## src/rtl/time_set_ctrl.sv

```systemverilog
// time_set_ctrl: front-panel editor for the preset time loaded into the
// 12 h / 24 h clocks. It walks IDLE -> HRS -> MIN -> SEC -> COMMIT on the set
// button and steps the selected field with inc/dec, including auto-repeat.
// It also aborts an edit after an idle timeout and drives the blink status
// for the VGA overlay.
module time_set_ctrl #(
  parameter int REPEAT_DELAY = 500,
  parameter int REPEAT_RATE  = 100,
  parameter int TIMEOUT      = 10000,
  parameter int BLINK_HALF   = 250
) (
  input  logic       clk_i,
  input  logic       reset_i,
  input  logic       btn_set_i,
  input  logic       btn_inc_i,
  input  logic       btn_dec_i,
  input  logic [4:0] cur_hrs_i,
  input  logic [5:0] cur_min_i,
  input  logic [5:0] cur_sec_i,
  output logic [4:0] set_hrs_o,
  output logic [5:0] set_min_o,
  output logic [5:0] set_sec_o,
  output logic       load_o,
  output logic       editing_o,
  output logic [1:0] field_o,
  output logic       blink_o
);

  localparam int HOLD_W = $clog2(REPEAT_DELAY + 1);
  localparam int RATE_W = $clog2(REPEAT_RATE + 1);
  localparam int IDLE_W = $clog2(TIMEOUT + 1);
  localparam int BLNK_W = $clog2(BLINK_HALF + 1);

  localparam logic [5:0] HRS_MAX = 6'd23;
  localparam logic [5:0] MS_MAX  = 6'd59;

  typedef enum logic [2:0] {
    ST_IDLE,
    ST_HRS,
    ST_MIN,
    ST_SEC,
    ST_COMMIT
  } state_t;

  state_t state;

  logic set_p0, set_p1;
  logic inc_p0, inc_p1;
  logic dec_p0, dec_p1;

  logic [HOLD_W-1:0] hold_cnt;
  logic [RATE_W-1:0] rate_cnt;
  logic [IDLE_W-1:0] idle_cnt;
  logic [BLNK_W-1:0] blink_cnt;

  logic set_rise, inc_rise, dec_rise;
  logic in_edit, one_held, any_act, auto_fire, do_step, timed_out;

  // Wrap-around step; values above max (possible from a raw capture) are
  // normalised by the first step in either direction.
  function automatic logic [5:0] step_field(input logic [5:0] v,
                                            input logic [5:0] mx,
                                            input logic       up);
    logic [5:0] r;
    if (up) r = (v >= mx) ? 6'd0 : v + 6'd1;
    else    r = ((v == 6'd0) || (v > mx)) ? mx : v - 6'd1;
    return r;
  endfunction

  // Register each button once; the previous sample gives the rising edge.
  always_ff @(posedge clk_i or posedge reset_i) begin
    if (reset_i) begin
      set_p0 <= 1'b0; set_p1 <= 1'b0;
      inc_p0 <= 1'b0; inc_p1 <= 1'b0;
      dec_p0 <= 1'b0; dec_p1 <= 1'b0;
    end else begin
      set_p0 <= btn_set_i; set_p1 <= set_p0;
      inc_p0 <= btn_inc_i; inc_p1 <= inc_p0;
      dec_p0 <= btn_dec_i; dec_p1 <= dec_p0;
    end
  end

  // Edge, hold and step decode from the registered button levels.
  always_comb begin
    set_rise  = set_p0 & ~set_p1;
    inc_rise  = inc_p0 & ~inc_p1;
    dec_rise  = dec_p0 & ~dec_p1;
    in_edit   = (state == ST_HRS) || (state == ST_MIN) || (state == ST_SEC);
    one_held  = inc_p0 ^ dec_p0;
    any_act   = set_p0 | inc_p0 | dec_p0;
    auto_fire = (hold_cnt == HOLD_W'(REPEAT_DELAY)) && (rate_cnt == '0);
    // A set rise wins over any step; both buttons together never step.
    do_step   = in_edit && !set_rise && one_held &&
                (inc_rise || dec_rise || auto_fire);
    timed_out = in_edit && !any_act && (idle_cnt == IDLE_W'(TIMEOUT - 1));
  end

  // Hold counter saturates at the repeat delay, then the rate counter paces
  // further repeats; inactivity counter tracks idle cycles while editing.
  always_ff @(posedge clk_i or posedge reset_i) begin
    if (reset_i) begin
      hold_cnt <= '0;
      rate_cnt <= '0;
      idle_cnt <= '0;
    end else begin
      if (!in_edit || !one_held || set_rise) begin
        hold_cnt <= '0;
        rate_cnt <= '0;
      end else if (hold_cnt != HOLD_W'(REPEAT_DELAY)) begin
        hold_cnt <= hold_cnt + 1'b1;
      end else begin
        rate_cnt <= (rate_cnt == RATE_W'(REPEAT_RATE - 1)) ? '0 : rate_cnt + 1'b1;
      end
      if (!in_edit || any_act) idle_cnt <= '0;
      else                     idle_cnt <= idle_cnt + 1'b1;
    end
  end

  // Edit state machine with registered outputs and shadow time registers.
  always_ff @(posedge clk_i or posedge reset_i) begin
    if (reset_i) begin
      state     <= ST_IDLE;
      set_hrs_o <= '0;
      set_min_o <= '0;
      set_sec_o <= '0;
      load_o    <= 1'b0;
      editing_o <= 1'b0;
      field_o   <= 2'd0;
      blink_o   <= 1'b0;
      blink_cnt <= '0;
    end else begin
      load_o <= 1'b0;
      case (state)
        ST_IDLE: begin
          blink_cnt <= '0;
          if (set_rise) begin
            set_hrs_o <= cur_hrs_i;
            set_min_o <= cur_min_i;
            set_sec_o <= cur_sec_i;
            state     <= ST_HRS;
            editing_o <= 1'b1;
            field_o   <= 2'd1;
            blink_o   <= 1'b1;
          end
        end
        ST_HRS, ST_MIN, ST_SEC: begin
          if (set_rise) begin
            blink_o   <= 1'b1;
            blink_cnt <= '0;
            if (state == ST_HRS) begin
              state   <= ST_MIN;
              field_o <= 2'd2;
            end else if (state == ST_MIN) begin
              state   <= ST_SEC;
              field_o <= 2'd3;
            end else begin
              state     <= ST_COMMIT;
              load_o    <= 1'b1;
              editing_o <= 1'b0;
              field_o   <= 2'd0;
              blink_o   <= 1'b0;
            end
          end else if (timed_out) begin
            state     <= ST_IDLE;
            editing_o <= 1'b0;
            field_o   <= 2'd0;
            blink_o   <= 1'b0;
            blink_cnt <= '0;
          end else if (do_step) begin
            blink_o   <= 1'b1;
            blink_cnt <= '0;
            if (state == ST_HRS)
              set_hrs_o <= 5'(step_field({1'b0, set_hrs_o}, HRS_MAX, inc_p0));
            else if (state == ST_MIN)
              set_min_o <= step_field(set_min_o, MS_MAX, inc_p0);
            else
              set_sec_o <= step_field(set_sec_o, MS_MAX, inc_p0);
          end else if (blink_cnt == BLNK_W'(BLINK_HALF - 1)) begin
            blink_o   <= ~blink_o;
            blink_cnt <= '0;
          end else begin
            blink_cnt <= blink_cnt + 1'b1;
          end
        end
        ST_COMMIT: begin
          state <= ST_IDLE;
        end
        default: begin
          state     <= ST_IDLE;
          editing_o <= 1'b0;
          field_o   <= 2'd0;
          blink_o   <= 1'b0;
        end
      endcase
    end
  end

endmodule

```

## config.mk

```make
export PLATFORM = asap7
export DESIGN_NAME = time_set_ctrl
export DESIGN_NICKNAME = d
export VERILOG_FILES = /design/src/rtl/time_set_ctrl.sv
export SDC_FILE = /design/constraint.sdc
export NUM_CORES = 1
export LEC_CHECK = 0
export BUFFER_PORTS_ARGS = -buffer_cell BUFx3_ASAP7_75t_R
export CORE_MARGIN = 2.5
export CORE_UTILIZATION = 49
export CORNER = BC
export CTS_CLUSTER_DIAMETER = 50
export DETAILED_ROUTE_END_ITERATION = 6
export PLACE_DENSITY = 0.69
export SLEW_MARGIN = 5
export SYNTH_ARGS = -nofsm -noshare
export SYNTH_HDL_FRONTEND = slang
export SYNTH_SLANG_ARGS = --single-unit
```

## constraint.sdc

```tcl
# times in ps, capacitances in fF
create_clock -name clk_i -period 259 [get_ports clk_i]
set_input_delay 38.85 -clock clk_i [delete_from_list [all_inputs] [get_ports clk_i]]
set_output_delay 38.85 -clock clk_i [all_outputs]
set_load 2 [all_outputs]
```

---- Yosys cells after proc, flatten, opt, wreduce, memory -nomap -nowiden ----
Cells that the tools add are included.
Widths: inputs -> output; s select.
cells by class
  reduce and logical (&&, ||, !) cells .... 35
  divide/modulo/power cells ............... 0
  $add $sub $neg .......................... 10
  multipliers ............................. 0
  muxes and demuxes ....................... 69
  equal/unequal tests ..................... 22
  bitwise gates (word level) .............. 11
  magnitude comparators ................... 6
  shift-type cells ........................ 0
operators with widths
  kind                   number
  $mux 6                 18
  $mux 5                 8
  $mux 8                 4
  $pmux 6 s2             2
  $mux 7                 3
  $mux 9                 2
  $ne 2x2->1 const B     9
  $pmux 8 s2             1
  $mux 1                 15
  $mux 3                 5
  $add 14x1->14 const B  1
  $eq 14x14->1 const B   1
  $mux 14                1
  $reduce_and 7->1       2
  $add 6x1->6 const B    2
  $ge 6x6->1 const B     2
  $gt 6x6->1 const B     2
  $logic_not 6->1        2
  $sub 6x1->6 const B    2
  $logic_or 1x1->1       10
  $mux 2                 5
  $pmux 5 s2             1
  $add 9x1->9 const B    1
  $eq 9x9->1 const B     1
  other kinds (32)       53
word-level totals
  memories ................................ 0
  output and inout bits ................... 22
  bits in read-only memories .............. 0
  logic and storage cells ................. 171
  flip-flop bits (word level) ............. 69
  input bits .............................. 22
  bits in latches ......................... 0
  memory bits (writable) .................. 0

---- Logic depth before layout (Yosys ltp) ----
Gate-level depths: netlist of run 1.
  depth after elaboration ................. 10
  mapped depth ............................ 9
  gate-level depth less buffers ........... 6

---- Least setup slack after synthesis of run 1 ----
OpenSTA, ideal clock, no wires.
  path kind ............................... reg2reg
  start ................................... register idle_cnt[0]
  end ..................................... register idle_cnt[13]
  required time ........................... 244.4 ps
  setup slack ............................. 3.5 ps
  clock period less this slack ............ 255.5 ps
  buffers on the path ..................... 1
  data arrival time ....................... 240.9 ps
  cell stages (with the launch flop) ...... 8
  library setup time ...................... 14.6 ps
  path through ............................ DFFASRHQNx1 OR4x1 BUFx3 OR5x1 OR3x1 OR4x1 XOR2x2 AND2x2
on the way
  word-level cells in the longest chain between the ends .. 2
RTL lines
  item                    line  RTL
  from (decl)             53    logic [IDLE_W-1:0] idle_cnt;
  from (signal assigned)  115   else idle_cnt <= idle_cnt + 1'b1;
  $add 14x1->14           115
  $mux 14                 114   if (!in_edit || any_act) idle_cnt <= '0;
Every way passes these cells.
A chain may end at the register's enable or synchronous reset.

---- Worst setup path in the final report of run 1 ----
  start ................................... register idle_cnt[2]
  end ..................................... register set_sec_o[5]
on the way
  word-level cells in the longest chain between the ends .. 4
RTL lines
  item                               line  RTL
  $eq 14x14->1                       95    timed_out = in_edit && !any_act && (idle_cnt == IDLE_W'(TIMEOUT - 1));
  $logic_and 1x1->1                  95
  $ne 2x2->1 (no source line)        n/a
  $reduce_and 7->1 (no source line)  n/a
  to (signal assigned)               139   set_sec_o <= cur_sec_i;
  to (signal assigned)               177   set_sec_o <= step_field(set_sec_o, MS_MAX, inc_p0);
  to (decl)                          22    output logic [5:0] set_sec_o,
Every way passes these cells.

==> key figures, run 1 <==
Global route
  – Number of global-route vias before repair: 4392
  – GRT Overall Usage: 0.05859
  – Pin count of the biggest net entering global routing: 31
  – Grt ovf: 0
  – First-pass GRT wire length: 2183 um

Final layout
  – Fill cells: 663
  – P&R area growth vs syn: 16.46%
  – Final Net Count: 626
  – Finished Layout Cells: 693
  – Finished Core Util: 0.5884
  – Layout cell share with drive strength beyond 1: 0.3169
  – Antenna Cells: 0
  – Most frequent cells in the layout: 69 x DFFASRHQNx1, 69 x TIEHIx1, 67 x BUFx3

Timing
  – # setup viols final: 0
  – Setup WS post-layout: 3.779 ps
  – FMAX: 3918 MHz
  – Clock period minus worst slack: 255.2 ps
  – Unrepaired setup endpoints after global routing: no
  – Slew Viols, Final: 0
  – Sum of negative setup slack: 0 ps
  – Max_slew headroom: 0.7033
  – Fin. Hold Viols: 0
  – Clock Skews: 3.255 ps
  – Worst slew pin tran: 94.94 ps
  – Period utilization: 0.9854

CTS
  – CTS resizes: 0
  – Reg clk slew, reported paths: 18 ps
  – Clk buf depth: 2
  – CTS Root Cell: BUFx4
  – TritonCTS Sinks: 69
  – Total CTS buffers: 9
  – Clock Latency Late Sink: 47 ps
  – CTS H-tree lvls: 3
  – CTS tree: built

Die
  – Die Ht: 16.65 um
  – Row count: 42
  – Core Area: 131.7 um^2
  – Ports: 44
  – Die ar.: 277.2 um^2
  – Initial Utilization: 0.5052
  – Die W: 16.65 um

Synthesis
  – Gate count of the mapped netlist: 488
  – Yosys top cell area share: 0.3932
  – Synth area leader: DFFASRHQNx1
  – Avg Inst Size Synth: 0.1363 um^2
  – Top post-synthesis cells by area: DFFASRHQNx1 39%, AND3x1 4.3%, AO21x1 4.2%
  – Synth unique cells: 36
  – Synthesized cell area: 66.51 um^2
  – Yosys reg bits: 69
  – Yosys warning count: 1
  – Sequential area share after synthesis: 0.3932

Placement
  – Port Buffers: 43
  – GPL Wtd Cong: 0.5536
  – Pre-CTS setup slack: 11.19 ps
  – Dpl hpwl: 1040 um
  – Placed insts: 671

Power and ir drop
  – Total power: 1.644 mW
  – Pwr Density: 21230 mW/mm^2
  – Lkg Pwr: 40.08 nW
  – Peak supply drop: 5749 uV

Critical path
  – Worst Setup Start Kind: flop
  – CP Class: flop to flop
  – Max FO, Critical Path: 22
  – Worst setup EP type: flop
  – CP arrival: 289 ps
  – WP data required: 292 ps

Worst hold path
  – HP Class: primary input to async pin

Detailed routing
  – Via/cell ratio: 7.195
  – Final wirelength: 1373 um
  – Post-route ant nets: 0
  – Starting DRT DRC Count: 113
  – Final routed DRC violation total: 0
  – WL per Instance: 1.981 um
  – Vias: 4986
  – Drt pass-1 iters: 4

Flow run
  – Max-Cap Viols: 0

Status
  – Outcome: complete, no violations
## state kept, by name, indices dropped and copies added (netlist names), 2 cells and up
| name | count |
|---|---|
| state | 3 |
| set_min_o | 6 |
| set_hrs_o | 5 |
| idle_cnt | 14 |
| hold_cnt | 9 |
| rate_cnt | 7 |
| blink_cnt | 8 |
| field_o | 2 |
| set_sec_o | 6 |
## worst max-delay path, cell delays in order, from the launching register on
cell	delay, ps
DFFASRHQNx1	50
OR4x1	35
OR4x1	27
OR5x1	41
AND2x4	30
NAND2x1	28
AO22x2	24
## power by group
part / total (mW) / switching [mW] / internal, mW
Clock: 0.321 / 0.152 / 0.170
Sequential: 0.495 / 0.122 / 0.373
Combinational: 0.828 / 0.387 / 0.442
Total: 1.64 / 0.660 / 0.984
## routing by layer
metal	vias to the layer above	GRT usage	routed length [um]
M1	1889	-	-
M2	2761	0.1408	528
M3	296	0.1138	677
M4	40	0.01428	133
M5	0	0.01541	34
M6	0	0	0
M7	-	0	0
## final timing paths
path	end	from	slack, ps	depth (start not counted)
min reg2reg	rate_cnt[6]	rate_cnt[6]	42	1
min	set_p0	reset_i	9	2
max	set_sec_o[5]	idle_cnt[2]	4	6
max reg2reg	set_sec_o[5]	idle_cnt[2]	4	6
min in group clk_i	set_p0	btn_set_i	12	3
max in group asynchronous	set_min_o[2]	reset_i	186	3
## layout make-up
| class | count | area (um^2) | area share |
|---|---|---|---|
| timing repair buffer | 74 | 6.444 | 0.08319 |
| tap | 84 | 2.449 | 0.03162 |
| sequential | 69 | 26.16 | 0.3377 |
| inverter | 50 | 2.202 | 0.02842 |
| tie | 69 | 3.018 | 0.03896 |
| clock buffer | 12 | 1.618 | 0.02089 |
| multi-input combinational | 331 | 35.25 | 0.4551 |
| clock inverter | 4 | 0.3208 | 0.004141 |
## cells by family (layout without fill, tap and decap cells)
kind of cell	after synthesis	count (layout)	synth area share
XOR/XNOR	21	21	0.05064
other	1	69	0.0006576
AND/OR/NAND/NOR	188	188	0.2738
flip-flops	69	69	0.3932
adder cells (fa/ha/maj)	2	2	0.003946
buffers and inverters	87	140	0.07606
AO/OA/AOI/OAI	120	120	0.2017
## stage by stage
step | instance area [um^2] | hold slack (ps)
after floorplan | 69.49 | 28.88
after global placement | 75.09 | 39.17
after detailed placement | 75.09 | 39.18
after CTS | 77.46 | 9.597
after global routing | 77.46 | 8.717
final | 77.46 | 8.920
## synth_stat cells, drive strengths merged
cell type and number:
AO32 9, NAND2 27, BUF 37, OA21 22, AND2 26, OAI22 2
OR5 4, TIEHI 1, NAND3 5, OR4 19, AOI22 1, AND4 13
AOI21 15, INV 50, MAJ 2, AND5 9, OA211 15, XNOR2 11
AND3 33, OR3 28, AO221 7, AO22 1, AO21 32, XOR2 10
NOR2 12, DFFASRHQN 69, AO31 3, OAI21 13, OR2 9, NOR3 3
## repair_timing
action / CTS / global route
setup buffers: 0 / 0
hold buffers: 6 / 0
endpoints found under the hold margin: 3 / 0
Power figures use the tool's default switching activity.
==> inputs of run 2 (changes only) <==
Settings changed: BUFFER_PORTS_ARGS -buffer_cell BUFx3_ASAP7_75t_R to not set, DONT_BUFFER_PORTS set to 1, PLACE_DENSITY 0.69 to 0.66.
==> key figures, run 2 (same netlist as run 1, synthesis figures left out) <==
Die
  – Die ar.: 277.2 um^2 (unchanged)
  – Die W: 16.65 um (unchanged)
  – Die Ht: 16.65 um (unchanged)
  – Initial Utilization: 0.5052 (unchanged)
  – Ports: 44 (unchanged)
  – Core Area: 131.7 um^2 (unchanged)
  – Row count: 42 (unchanged)

Timing
  – Clock Skews: 2.888 ps (-0.3672 ps)
  – Unrepaired setup endpoints after global routing: no
  – Fin. Hold Viols: 0 (unchanged)
  – Sum of negative setup slack: 0 ps (unchanged)
  – # setup viols final: 0 (unchanged)
  – Period utilization: 0.9629 (-0.02251)
  – Slew Viols, Final: 0 (unchanged)
  – Clock period minus worst slack: 249.4 ps (-5.829 ps)
  – Hold_ws: 3.398 ps (-5.522 ps)
  – Setup WS post-layout: 9.608 ps (+5.829 ps)
  – Max_slew headroom: 0.6208 (-0.08250)
  – FMAX: 4010 MHz (+2.3%)
  – Worst slew pin tran: 121.3 ps (+26.40 ps)

Worst hold path
  – Hold endpoint: set_hrs_o[4]
  – Hold Path Cell Cnt: 3
  – Min-delay src: cur_hrs_i[4]
  – HP Class: primary input to flop

Critical path
  – Worst R2R End: set_sec_o[0]
  – CP arrival: 292 ps (+4 ps)
  – WP data required: 302 ps (+9 ps)
  – Reg2reg setup slack: 10 ps (+6 ps)
  – Reg2reg start: idle_cnt[2]
  – Reg2Reg Depth: 6 (unchanged)
  – Worst Setup Start Kind: flop
  – Max FO, Critical Path: 22 (unchanged)
  – CP Class: flop to flop
  – Worst setup EP type: flop

CTS
  – Clock Latency Late Sink: 47 ps (about the same)
  – Total CTS buffers: 9 (unchanged)
  – TritonCTS Sinks: 69 (unchanged)
  – CTS Root Cell: BUFx4
  – Reg clk slew, reported paths: 17 ps (about the same)
  – CTS H-tree lvls: 3 (unchanged)
  – CTS tree: built
  – Clk buf depth: 2 (unchanged)

Power and ir drop
  – Peak supply drop: 5707 uV (-0.73%)
  – Sequential share of power: 0.321 (+0.020)
  – Net Switching: 0.6464 mW (-2.1%)
  – Pwr Density: 21200 mW/mm^2 (-0.13%)
  – Net Sw Frac: 0.4113 (+0.009897)
  – Internal power: 0.9250 mW (-6.0%)
  – Clock Power Share: 0.215 (+0.019)
  – Lkg Pwr: 37.52 nW (-6.4%)
  – Gate power share: 0.464 (-0.040)
  – Total power: 1.571 mW (-4.4%)

Detailed routing
  – Post-route ant nets: 0 (unchanged)
  – Wire length on M3: 701 um (+3.5%)
  – Final routed DRC violation total: 0 (unchanged)
  – Final wirelength: 1398 um (+1.8%)
  – M2 wire length: 491 um (-7.0%)
  – WL per Instance: 2.141 um (+8.1%)
  – Vias: 4807 (-3.6%)
  – Starting DRT DRC Count: 168 (+49%)
  – DR WL M4: 155 um (+17%)
  – Via/cell ratio: 7.361 (+2.3%)
  – Drt pass-1 iters: 3 (-1)

Placement
  – Dpl hpwl: 1036 um (-0.40%)
  – Placed cell area: 71.24 um^2 (-5.1%)
  – Placed insts: 627 (-6.6%)
  – Pre-CTS setup slack: 11.27 ps (+0.07930 ps)
  – GPL Wtd Cong: 0.5511 (-0.45%)
  – Port Buffers: 0 (-100%)

Flow run
  – Max-Cap Viols: 0 (unchanged)

Global route
  – Number of global-route vias before repair: 4397 (+0.11%)
  – Pin count of the biggest net entering global routing: 38 (+23%)
  – GRT Overall Usage: 0.06051 (+0.001920)
  – Grt ovf: 0 (unchanged)
  – First-pass GRT wire length: 2205 um (+1.0%)

Final layout
  – Max reg flops: 14 (unchanged)
  – P&R area growth vs syn: 11.44%
  – Most frequent cells in the layout: 69 x DFFASRHQNx1, 69 x TIEHIx1, 49 x INVx1
  – Registers with the most flip-flops: idle_cnt (14), hold_cnt (9), blink_cnt (8)
  – Layout cell share with drive strength beyond 1: 0.2707 (-0.04626)
  – Design area: 74.12 um^2 (-4.3%)
  – Finished Layout Cells: 653 (-5.8%)
  – Biggest register: idle_cnt
  – Fill cells: 723 (+9.0%)
  – Multi-input gate area: 35.34 um^2 (+0.25%)
  – Reg area: 26.16 um^2 (unchanged)
  – Antenna Cells: 0 (unchanged)
  – Final Net Count: 586 (-6.4%)
  – Finished Core Util: 0.5630 (-0.02536)

Status
  – Outcome: complete, no violations
-- run 2: power by group through the flow --
stage / Sequential [mW] / Clock (mW) / Combinational, mW
after global placement: 0.511 / 0 / 0.717
after global routing: 0.510 / 0.354 / 0.762
final: 0.505 / 0.337 / 0.729
after CTS: 0.503 / 0.342 / 0.729
after floorplan: 0.420 / 0 / 0.760
after detailed placement: 0.511 / 0 / 0.723
-- run 2: area by class of cell --
cell class | count | area share
clock buffers | 13 | 0.02419
clock inverters | 3 | 0.003737
inverters | 50 | 0.02970
multi-input cells | 331 | 0.4768
flip-flops and latches | 69 | 0.3529
well taps | 84 | 0.03304
tie cells | 69 | 0.04072
repair buffers | 34 | 0.03895
-- run 2: worst max-delay path by stage --
stage	startpoint	end	slack [ps]	cells after the start
final	idle_cnt[2]	set_sec_o[0]	10	6
after global routing	idle_cnt[2]	set_sec_o[0]	3	6
after CTS	idle_cnt[2]	set_sec_o[5]	9	6
after detailed placement	idle_cnt[2]	set_sec_o[5]	11	6
after global placement	idle_cnt[2]	set_sec_o[5]	14	6
after floorplan	idle_cnt[0]	idle_cnt[13]	3	7
-- run 2: timing repair --
item                                    CTS  global route
gates resized for setup                   0             2
setup buffers                             0             0
endpoints found under the setup margin    0             2
hold buffers                              9             1
endpoints found under the hold margin     4             1
-- run 2: critical path, stage by stage, from the launching register on --
cell and delay [ps]:
DFFASRHQNx1 50, OR4x1 35, OR4x1 27, OR5x1 40, AND2x6 31, OA211x2 34, OR4x1 23
-- run 2: per-layer routing --
metal  vias to the layer above  global-route usage  share of wire
M5                           0             0.01829          0.035
M2                        2690              0.1270           0.35
M3                         275              0.1211           0.50
M7                           -                   0              0
M4                          34             0.02827           0.11
M1                        1808                   -              -
M6                           0                   0              0
